File: src/rtl/mem_stage.sv
// Memory-access pipeline stage: turns LDR/STR into single-word req/ack
// transactions, stalling the pipeline while an access is outstanding.
module mem_stage #(
  parameter int unsigned BASE_ADDR  = 1024,
  parameter int unsigned ADDR_WIDTH = 16,
  parameter int unsigned TIMEOUT    = 15
) (
  input  logic                  clk,
  input  logic                  rst,
  input  logic                  wb_en_in,
  input  logic                  mem_r_en_in,
  input  logic                  mem_w_en_in,
  input  logic [31:0]           alu_res_in,
  input  logic [31:0]           val_rm_in,
  input  logic [3:0]            dest_in,
  output logic                  wb_en_out,
  output logic                  mem_r_en_out,
  output logic [31:0]           alu_res_out,
  output logic [31:0]           mem_res_out,
  output logic [3:0]            dest_out,
  output logic                  freeze,
  output logic                  mem_req,
  output logic                  mem_we,
  output logic [ADDR_WIDTH-1:0] mem_addr,
  output logic [31:0]           mem_wdata,
  input  logic [31:0]           mem_rdata,
  input  logic                  mem_ack,
  output logic                  mem_err
);

  localparam int unsigned CNT_W = 8;

  typedef enum logic [1:0] {IDLE, BUSY, DONE} state_e;

  state_e                state_q;
  logic [CNT_W-1:0]      cnt_q;
  logic                  mem_req_q;
  logic                  mem_we_q;
  logic                  mem_err_q;
  logic [ADDR_WIDTH-1:0] addr_q;
  logic [31:0]           wdata_q;
  logic [31:0]           rdata_q;
  logic                  access;

  assign access = mem_r_en_in | mem_w_en_in;

  // Non-memory controls and results flow straight through
  assign wb_en_out    = wb_en_in;
  assign mem_r_en_out = mem_r_en_in;
  assign alu_res_out  = alu_res_in;
  assign dest_out     = dest_in;

  // Stall starts in the same cycle the access is seen so EXE holds its operands
  assign freeze = ((state_q == IDLE) && access) || (state_q == BUSY);

  assign mem_req     = mem_req_q;
  assign mem_we      = mem_we_q;
  assign mem_addr    = addr_q;
  assign mem_wdata   = wdata_q;
  assign mem_res_out = rdata_q;
  assign mem_err     = mem_err_q;

  always_ff @(posedge clk or negedge rst) begin
    if (!rst) begin
      state_q   <= IDLE;
      cnt_q     <= '0;
      mem_req_q <= 1'b0;
      mem_we_q  <= 1'b0;
      mem_err_q <= 1'b0;
      addr_q    <= '0;
      wdata_q   <= '0;
      rdata_q   <= '0;
    end else begin
      case (state_q)
        IDLE: begin
          if (access) begin
            addr_q    <= ADDR_WIDTH'((alu_res_in - 32'(BASE_ADDR)) >> 2);
            wdata_q   <= val_rm_in;
            mem_we_q  <= mem_w_en_in;
            mem_req_q <= 1'b1;
            cnt_q     <= '0;
            state_q   <= BUSY;
          end
        end
        BUSY: begin
          if (mem_ack) begin
            if (!mem_we_q) rdata_q <= mem_rdata;
            mem_req_q <= 1'b0;
            mem_we_q  <= 1'b0;
            state_q   <= DONE;
          end else if (cnt_q == CNT_W'(TIMEOUT - 1)) begin
            // Abandon after TIMEOUT unanswered cycles and poison the read value
            mem_err_q <= 1'b1;
            rdata_q   <= 32'hDEADBEEF;
            mem_req_q <= 1'b0;
            mem_we_q  <= 1'b0;
            state_q   <= DONE;
          end else begin
            cnt_q <= cnt_q + CNT_W'(1);
          end
        end
        DONE:    state_q <= IDLE;
        default: state_q <= IDLE;
      endcase
    end
  end

endmodule

File: config.mk
export PLATFORM = asap7
export DESIGN_NAME = mem_stage
export DESIGN_NICKNAME = d
export VERILOG_FILES = /design/src/rtl/mem_stage.sv
export SDC_FILE = /design/constraint.sdc
export NUM_CORES = 1
export LEC_CHECK = 0
export BUFFER_PORTS_ARGS = -buffer_cell BUFx2_ASAP7_75t_R
export CAP_MARGIN = 20
export CORE_ASPECT_RATIO = 2
export CORE_MARGIN = 1
export CORE_UTILIZATION = 40
export CORNER = TC
export DETAILED_ROUTE_END_ITERATION = 10
export PLACE_DENSITY_LB_ADDON = 0.08
export RECOVER_POWER = 25
export SYNTH_ARGS = -nofsm -noshare
export SYNTH_HDL_FRONTEND = slang
export SYNTH_SLANG_ARGS = --single-unit
File: constraint.sdc
# times in ps, capacitances in fF
create_clock -name clk -period 320 [get_ports clk]
set_clock_uncertainty 10 [all_clocks]
set_input_delay 48 -clock clk [delete_from_list [all_inputs] [get_ports clk]]
set_output_delay 48 -clock clk [all_outputs]
set_load 1 [all_outputs]
==> results.md, run 1 <==
* Status: complete, no violations
* Crit share post-route at 0.901
* Initial core utilization at 0.405
* Flop and latch count out of synthesis at 93
* Compound-Gate Fraction of Synth Area at 0.185
* WP data arrival at between 200 and 250 ps
* Simple-Gate Fraction of Synth Area at 0.117
* Tmin final at ~290 ps
* GPL Wtd Cong at approximately 0.55
* Worst skew pair latency at 66 ps
* Slowest cell on crit path: DFFASRHQNx1
* Static Leakage at 0.0565 uW
* Fin Setup TNS at 0 ps
* Hold_buf cts at 35
* M2 wire length at around 490 microns
* Inserted Clock Buffers at 9
* Largest net degree at the start of global routing at between 40 and 50
* Hold Path Class: in -> reg
* Worst path top cell family by delay: flip-flops
* # H-tree levels at 3
* Die width at approximately 11 microns
* PD cells at 17800 mW/mm^2
* Drt first pass iters at 4
* NumNets Final at about 850
* M4 routed WL at between 100 and 150 microns
* GRT Total Usage at 0.0884
* Relative slew slack at 0.354
* Post-synthesis area per instance at 0.142 sq um
* Synth Warn # at 1
* # diodes at 0
* Fin area at 87.2 sq um
* Share of layout cells above drive strength 1 at 0.431
* Most used DFF post-synth: DFFASRHQNx1
* Die area at roughly 220 sq um
* Synthesized area at 64.7 sq um
* Yosys top cell by area: DFFASRHQNx1
* Register area share after synthesis at 0.545
* Final Hold Viols at 0
* Tightest Pin Transition at approximately 210 ps
* Critical path's largest stage delay at roughly 75 ps
* Routed vias at ~5000
* Vert. Die Dim at about 20 microns
* Cell Chain, Critical Path: INVx1 > OA21x2 > BUFx2
* Slew Limit Fails at 0
* Adder-cell share of the synthesized area at 0
* Area added between synthesis and finish at 34.9%
* Post-CTS Setup Inserts at 0
* Vias per inst at 5.68
* Post-DP Area at around 80 sq um
* Post-CTS resize count at 0
* Antenna-violating nets left at 0
* Non-Filler Instances at 877
* R2R Path Start: state_q[0]
* CTS tree: built
* Synth top area cells: DFFASRHQNx1 55%, INVx1 7.6%, AND2x2 6.0%
* Combinational family with the most area after synthesis: compound AO/OA/AOI/OAI gates
* Filler cell count at ~900
* XOR/XNOR Fraction of Synth Area at 0.00496
* Clock transition at path regs at 29 ps
* Routed WL at about 1600 microns
* Area of the multi-input gates at roughly 20 sq um
* WP buf/inv at 2
* Dpl hpwl at around 1200 microns
* Gr ovfl total at 0
* Most common cell in the netlist: INVx1
* Synth Instances at between 400 and 500
* Vias in the first global route at around 5000
* Max-cap violations at 0
* Post-synth top area share at 0.545
* FFs w/ async S/R, synth at 1.00
* CP Launch Type: register
* # placed instances at around 820
* DR WL/cell at approximately 1.8 microns
* Clk buf depth at 2
* First-pass GRT wire length at ~2500 microns
* Worst setup startpoint: state_q[0]
* Final setup violation count at 0
* Std cell rows at 66
* Unrepaired setup endpoints after global routing: no
* I/O pin count at 228
* Synth cell count leaders: 113 x INVx1, 93 x DFFASRHQNx1, 45 x BUFx2, 44 x AND2x2, 42 x AO21x1
* DR iter-0 viols at 52
* CP Class: reg -> out
* Residual DRC at 0
* Setup crit end kind: output pin
* Crit-path max FO at 6
* Root cell of the clock tree: BUFx4
* Core Region at around 160 sq um
* Storage cell area at between 30 and 40 sq um
* Number of buffers added on ports at about 190
* Post-synth cell types at 30
* M3 Wirelength at 860 microns
* Max VDD drop at 4.48 mV
* Min-delay src: mem_rdata[23]
* Worst EP required at between 200 and 300 ps
* Max frequency at between 3000 and 4000 MHz
* Clock sinks at 93
-- placed cells by master (no fill, tap or decap) --
master,instances
OAI21x1,6
XNOR2x2,2
AND3x1,6
BUFx10,1
BUFx2,234
AO21x2,1
AO21x1,42
NAND2x1,10
OR3x1,4
OR5x1,2
NAND3x1,1
AO31x2,1
AND5x1,1
NOR2x1,3
BUFx3,5
AOI21x1,6
OA211x2,1
TIEHIx1,93
OAI22x1,5
INVx1,113
AND4x1,3
INVx4,3
OA21x2,11
AOI22x1,25
NOR3x1,2
INVx3,2
OR2x2,5
DFFASRHQNx1,93
AND2x2,44
BUFx4,9
AO32x1,8
BUFx6f,2
OR4x1,1
-- state kept, by name, summed over array words and instances, names as in the netlist --
name and count:
cnt_q 8, mem_addr 16, mem_err 1, mem_req 1, mem_res_out 32, mem_wdata 32, mem_we 1, state_q 2
-- worst paths after layout --
kind                                        end  slack, ps  cells after the start
worst max-delay path                     freeze         32                      3
min in group asynchronous              cnt_q[3]         20                      2
worst min register to register          mem_req         47                      1
worst min-delay path            mem_res_out[23]          4                      4
worst max register to register  mem_res_out[13]         41                      5
max in group asynchronous            state_q[1]        120                      3
-- final cells by class --
type,instances,area share
sequential,93,0.404
multi-input combinational,190,0.227
timing repair buffer,240,0.203
inverter,113,0.0567
tie,93,0.0466
tap,132,0.0441
clock buffer,11,0.0137
clock inverter,5,0.00468
-- worst min-delay path: stages --
cell	delay (ps)
BUFx2	15
BUFx2	17
INVx1	8
AOI22x1	9
-- routing by layer --
metal	vias up	GRT usage	part of all wire
M1	1857	-	-
M2	2692	0.155	0.31
M3	282	0.199	0.55
M4	141	0.0300	0.071
M5	10	0.0435	0.068
M6	0	0.00177	0.0013
M7	-	0	0
-- power breakdown --
group | switching [uW] | internal (uW) | leakage (uW)
combinational | 370 | 359 | 0.0383
clock | 118 | 74.0 | 0.00191
sequential | 79.2 | 554 | 0.0163
total | 567 | 986 | 0.0565
-- stage by stage --
step / setup WS [ps] / utilization / total power [uW] / hold WS, ps
finish: 31.5 / 0.546 / 1550 / 3.86
global route: 18.3 / 0.546 / 1620 / 0.0704
CTS: 27.2 / 0.542 / 1570 / 0.0735
detailed placement: 52.4 / 0.516 / 1370 / 48.8
global placement: 56.1 / 0.516 / 1360 / 48.4
floorplan: 65.7 / - / 1130 / 16.8
-- cell families (layout without fill, tap and decap cells) --
kind of cell,after synthesis,after routing
buf+inv,171,369
compound gates,106,106
flops,93,93
simple gates,82,82
xor+xnor,2,2
other cells,1,93
(Power assumes the default switching activity.)
==> inputs of run 2 (changes only) <==
==> constraint.sdc (replaced) <==
# times in ps, capacitances in fF
create_clock -name clk -period 360 [get_ports clk]
set_clock_uncertainty 10 [all_clocks]
set_input_delay 54 -clock clk [delete_from_list [all_inputs] [get_ports clk]]
set_output_delay 54 -clock clk [all_outputs]
set_load 1 [all_outputs]
==> results.md, run 2 (synthesis gave the netlist of run 1 again) <==
* Status: complete, no violations
* Critical path's largest stage delay at 76 ps (about the same)
* Fin area at 86.4 sq um (-0.94%)
* I/O pin count at 228 (unchanged)
* Fin util at 0.541 (-0.00511)
* Vias in the first global route at 4818 (-3.7%)
* Max frequency at 3380 MHz
* CP Class: reg -> out
* Post-DP Area at 82.3 sq um (-0.11%)
* Worst EP required at 296 ps (+34 ps)
* Final setup violation count at 0 (unchanged)
* Tmin final at a little under 300 ps
* Static Leakage at 0.0557 uW (-1.3%)
* Worst skew pair latency at 67 ps (about the same)
* Slew Limit Fails at 0 (unchanged)
* Dpl hpwl at 1180 microns (-3.4%)
* Die width at 11.0 microns (unchanged)
* DR iter-0 viols at 90 (+73%)
* Residual DRC at 0 (unchanged)
* Largest net degree at the start of global routing at 48 (+14%)
* Std cell rows at 66 (unchanged)
* Setup crit end kind: output pin
* Hold slack at 5.49 ps (+1.63 ps)
* Number of buffers added on ports at 185 (unchanged)
* # diodes at 0 (unchanged)
* Core Region at 160 sq um (unchanged)
* Inserted Clock Buffers at 9 (unchanged)
* Antenna-violating nets left at 0 (unchanged)
* Max VDD drop at 3.57 mV (-20%)
* Share of layout cells above drive strength 1 at 0.422 (-0.00932)
* NumNets Final at 834 (-1.4%)
* Min setup slack post-route at 64.5 ps (+32.9 ps)
* Worst path top cell family by delay: flip-flops
* Clock transition at path regs at 27 ps (-2 ps)
* Cell Chain, Critical Path: INVx1 > OA21x2 > BUFx2
* Unrepaired setup endpoints after global routing: no
* Routed WL at 1530 microns (-2.1%)
* Clock sinks at 93 (unchanged)
* Vias per inst at 5.58 (-1.8%)
* GPL Wtd Cong at 0.560 (+1.3%)
* Max-cap violations at 0 (unchanged)
* Slowest cell on crit path: DFFASRHQNx1
* Hold Path Class: in -> reg
* Die area at 220 sq um (unchanged)
* Final Hold Viols at 0 (unchanged)
* CP Launch Type: register
* Crit share post-route at 0.821
* WP buf/inv at 2 (unchanged)
* Fin Setup TNS at 0 ps (unchanged)
* DR WL/cell at 1.77 microns (-0.75%)
* WP data arrival at 232 ps (about the same)
* Routed vias at 4827 (-3.1%)
* Relative slew slack at 0.259 (-0.0956)
* PD cells at 15900 mW/mm^2 (-11%)
* Area added between synthesis and finish at 33.6%
* Drt first pass iters at 4 (unchanged)
* Initial core utilization at 0.405 (unchanged)
* Most frequent cells in the layout: 222 x BUFx2, 113 x INVx1, 93 x DFFASRHQNx1, 93 x TIEHIx1, 44 x AND2x2
* # H-tree levels at 3 (unchanged)
* GRT Total Usage at 0.0857 (-0.00269)
* Tightest Pin Transition at 237 ps (+30.6 ps)
* Most common cell after layout, fill and taps aside: BUFx2
* First-pass GRT wire length at 2400 microns (-3.3%)
* Gr ovfl total at 0 (unchanged)
* Vert. Die Dim at 20.0 microns (unchanged)
* Crit-path max FO at 6 (unchanged)
* Root cell of the clock tree: BUFx4
* Worst slack, placed at 86.2 ps (+33.9 ps)
* CTS tree: built
* Clk buf depth at 2 (unchanged)
## run 2: worst paths after layout
check	startpoint	end	slack [ps]	cells past startpoint
max reg2reg	cnt_q[5]	state_q[1]	80	4
min reg2reg	mem_req	mem_req	46	1
min in group asynchronous	rst	mem_wdata[26]	35	3
max in group asynchronous	rst	mem_wdata[25]	175	4
max	state_q[0]	freeze	64	3
min	mem_ack	state_q[0]	5	3
## run 2: power breakdown
group          total, uW  internal (uW)  leakage (uW)  switching, uW
clock                171           66.0       0.00191            105
sequential           565            492        0.0163           72.4
combinational        639            316        0.0375            323
## run 2: stage by stage
stage / cells / power (uW)
after floorplan: 547 / 1010
after global placement: 814 / 1210
after detailed placement: 814 / 1210
after CTS: 864 / 1390
after global routing: 865 / 1430
final: 865 / 1370
## run 2: repair_timing
action | 4_1_cts | 5_1_grt
resized for setup | 0 | 0
setup buffers | 0 | 0
hold buffers | 34 | 1
endpoints found under the hold margin | 35 | 1
## run 2: cell type report
cell class	instances	area, sq um
well taps	132	3.85
repair buffers	228	16.9
inverters	113	4.94
multi-input cells	190	19.8
clock buffers	11	1.20
tie cells	93	4.07
clock inverters	5	0.408
flip-flops and latches	93	35.3
fillers	917	73.3
## run 2: worst min-delay path: cells and delay by family
kind	cells	cell delay (ps)
simple gates	1	19
buf+inv	1	15
compound gates	1	10
## run 2: metal layers
metal | vias up | routed length, microns | GRT usage
M1 | 1833 | - | -
M2 | 2562 | 492 | 0.156
M5 | 10 | 110 | 0.0453
M4 | 148 | 110 | 0.0282
M6 | 0 | 2 | 0.00177
M3 | 274 | 817 | 0.186
M7 | - | 0 | 0
==> inputs of run 3 (changes only) <==
--- a/config.mk
+++ b/config.mk
@@ -5,6 +5,7 @@
 export SDC_FILE = /design/constraint.sdc
 export NUM_CORES = 1
 export LEC_CHECK = 0
+export ABC_AREA = 1
 export BUFFER_PORTS_ARGS = -buffer_cell BUFx2_ASAP7_75t_R
 export CAP_MARGIN = 20
 export CORE_ASPECT_RATIO = 2
==> constraint.sdc (replaced) <==
# times in ps, capacitances in fF
create_clock -name clk -period 255 [get_ports clk]
set_clock_uncertainty 10 [all_clocks]
set_input_delay 38.25 -clock clk [delete_from_list [all_inputs] [get_ports clk]]
set_output_delay 38.25 -clock clk [all_outputs]
set_load 1 [all_outputs]
==> results.md, run 3 <==
* Clk pwr share at 0.118 (-0.006)
* Gr ovfl total at 0 (unchanged)
* Root cell of the clock tree: BUFx4
* Worst EP required at 293 ps (-3 ps)
* GPL Wtd Cong at 0.552 (-1.4%)
* Combinational share of power at 0.493 (+0.028)
* Register area share after synthesis at 0.498 (-0.0472)
* Die area at 237 sq um (+8.1%)
* Non-Filler Instances at 1048 (+21%)
* Largest net degree at the start of global routing at 33 (-31%)
* CTS tree: built
* Die width at 11.4 microns (+3.8%)
* # H-tree levels at 3 (unchanged)
* PD cells at 21400 mW/mm^2 (+35%)
* Synthesized area at 70.8 sq um (+9.5%)
* Synth top area cells: DFFASRHQNx1 50%, INVx1 8.1%, NOR2x1 7.7%
* Post-synth top area share at 0.498 (-0.0472)
* M2 wire length at 567 microns (+15%)
* Sw Share at 0.380 (+0.0164)
* Share of layout cells above drive strength 1 at 0.403 (-0.0183)
* Area added between synthesis and finish at 43.2%
* Status: complete, no violations
* Slowest cell on crit path: DFFASRHQNx1
* Routed WL at 1730 microns (+13%)
* Fin Setup TNS at 0 ps (unchanged)
* Synth cell count leaders: 131 x INVx1, 93 x DFFASRHQNx1, 62 x NOR2x1, 57 x AO21x1, 56 x BUFx2
* FFs w/ async S/R, synth at 1.00 (unchanged)
* I/O pin count at 228 (unchanged)
* Most frequent cells in the layout: 286 x BUFx2, 129 x INVx1, 93 x DFFASRHQNx1, 93 x TIEHIx1, 59 x NOR2x1
* Vias in the first global route at 5708 (+18%)
* Post-synthesis area per instance at 0.132 sq um (-6.9%)
* Worst path top cell family by delay: buffers and inverters
* Relative slew slack at 0.550 (+0.291)
* WP buf/inv at 4 (+2)
* Yosys top cell by area: DFFASRHQNx1
* Hold Path Class: in -> reg
* Worst skew pair latency at 65 ps (-2 ps)
* Unrepaired setup endpoints after global routing: yes
* Final Hold Viols at 0 (unchanged)
* Static Leakage at 0.0700 uW (+26%)
* Vias per inst at 5.45 (-2.4%)
* Filler cell count at 1031 (+12%)
* Most common cell after layout, fill and taps aside: BUFx2
* Clock sinks at 93 (unchanged)
* WP data arrival at 292 ps (+60 ps)
* Crit share post-route at 0.996
* Cell Chain, Critical Path: BUFx3 > INVx2 > NAND2x2 > BUFx6f > NOR3x2 > AOI21x1 > BUFx6f > AOI21x1
* Initial core utilization at 0.407 (+0.00199)
* Synth Instances at 535 (+18%)
* M3 Wirelength at 937 microns (+15%)
* Tmin final at roughly 250 ps
* Max frequency at 3940 MHz
* Setup crit end kind: register
* DR WL/cell at 1.65 microns (-6.9%)
* Sw power at 826 uW (+65%)
* First-pass GRT wire length at 2720 microns (+13%)
* Inserted Clock Buffers at 9 (unchanged)
* Vert. Die Dim at 20.8 microns (+4.2%)
* Clock transition at path regs at 26 ps (about the same)
* Dpl hpwl at 1340 microns (+14%)
* DR iter-0 viols at 80 (-11%)
* Critical path's largest stage delay at 65 ps (-11 ps)
* Drt first pass iters at 3 (-1)
* Std cell rows at 69 (+4.5%)
* Min-delay src: alu_res_in[16]
* Most common cell in the netlist: INVx1
* Synth Warn # at 1 (unchanged)
* # placed instances at 925 (+14%)
* Crit-path max FO at 8 (+2)
* Max VDD drop at 5.19 mV (+45%)
* Most used DFF post-synth: DFFASRHQNx1
* # diodes at 0 (unchanged)
* Core Region at 174 sq um (+9.0%)
* Seq pwr share at 0.389 (-0.022)
* Worst setup startpoint: state_q[0]
* Residual DRC at 0 (unchanged)
* Slew Limit Fails at 0 (unchanged)
* P_int at 1350 uW (+54%)
* Antenna-violating nets left at 0 (unchanged)
* GRT Total Usage at 0.0889 (+0.00324)
* CP Class: reg -> reg
* M4 routed WL at 121 microns (+10%)
* Number of buffers added on ports at 185 (unchanged)
* Tightest Pin Transition at 144 ps (-93.3 ps)
* Max-cap violations at 0 (unchanged)
* Post-synth cell types at 26 (-13%)
* Flop and latch count out of synthesis at 93 (unchanged)
* Routed vias at 5707 (+18%)
* NumNets Final at 1012 (+21%)
* R2R Path Start: state_q[0]
* CP Launch Type: register
* Final setup violation count at 0 (unchanged)
* Clk buf depth at 2 (unchanged)
run 3: area by class of cell:
class | count | area, sq um | area share
Clock buffer | 15 | 1.72 | 0.0170
Inverter | 134 | 5.99 | 0.0591
Multi-Input combinational cell | 246 | 25.0 | 0.247
Sequential cell | 93 | 35.3 | 0.348
Tap cell | 138 | 4.02 | 0.0397
Tie cell | 93 | 4.07 | 0.0401
Timing Repair Buffer | 329 | 25.3 | 0.249
run 3: per-stage QoR:
stage	total power [uW]	setup WS, ps	util	hold WS, ps	instance area [sq um]
after CTS	2170	-1.71	0.578	0.946	101
after floorplan	1500	-1.36	-	7.09	74.9
final	2170	1.07	0.582	3.28	101
after global routing	2260	-7.31	0.582	1.64	101
after global placement	1860	0.911	0.525	39.3	91.4
after detailed placement	1870	0.0245	0.525	39.0	91.4
run 3: routing by layer:
metal,GRT usage,part of all wire,vias up
M3,0.203,0.54,292
M1,-,-,2250
M7,0,0,-
M2,0.166,0.33,3022
M6,0.00373,0.0040,0
M4,0.0235,0.070,127
M5,0.0348,0.055,16
run 3: worst register-to-register path, delay by kind of cell, from the launching register on:
kind	cells	stage delay [ps]
compound gates	2	42
buf+inv	4	85
flops	1	65
simple gates	2	34
run 3: power groups by stage:
stage / clock network (uW) / registers [uW] / logic (uW)
after detailed placement: 0 / 864 / 1010
after global placement: 0 / 860 / 1000
after floorplan: 0 / 841 / 657
after CTS: 260 / 848 / 1060
final: 256 / 845 / 1070
after global routing: 269 / 860 / 1130
run 3: worst paths after layout:
path | end | cells after the start | slack, ps
max in group asynchronous | mem_addr[5] | 4 | 148
worst max register to register | mem_res_out[5] | 8 | 1
worst min-delay path | mem_addr[15] | 4 | 3
min in group asynchronous | mem_wdata[11] | 4 | 23
worst min register to register | mem_addr[11] | 1 | 45
worst max-delay path | mem_res_out[5] | 8 | 1
run 3: kinds of logic (layout without fill, tap and decap cells):
| logic type | Yosys count | count (layout) | share of synthesized area |
|---|---|---|---|
| AND/OR/NAND/NOR | 125 | 125 | 0.173 |
| other | 1 | 93 | 0.000618 |
| buffers and inverters | 195 | 478 | 0.150 |
| XOR/XNOR | 4 | 4 | 0.00906 |
| flip-flops | 93 | 93 | 0.498 |
| AO/OA/AOI/OAI | 117 | 117 | 0.169 |
run 3: timing repair:
item / 4_1_cts / 5_1_grt
resized for setup: 3 / 8
setup endpoints to repair: 29 / 68
pin swaps: 0 / 3
hold buffers: 96 / 0
setup buffers: 5 / 6
cloned: 0 / 1
hold endpoints to repair: 79 / 0
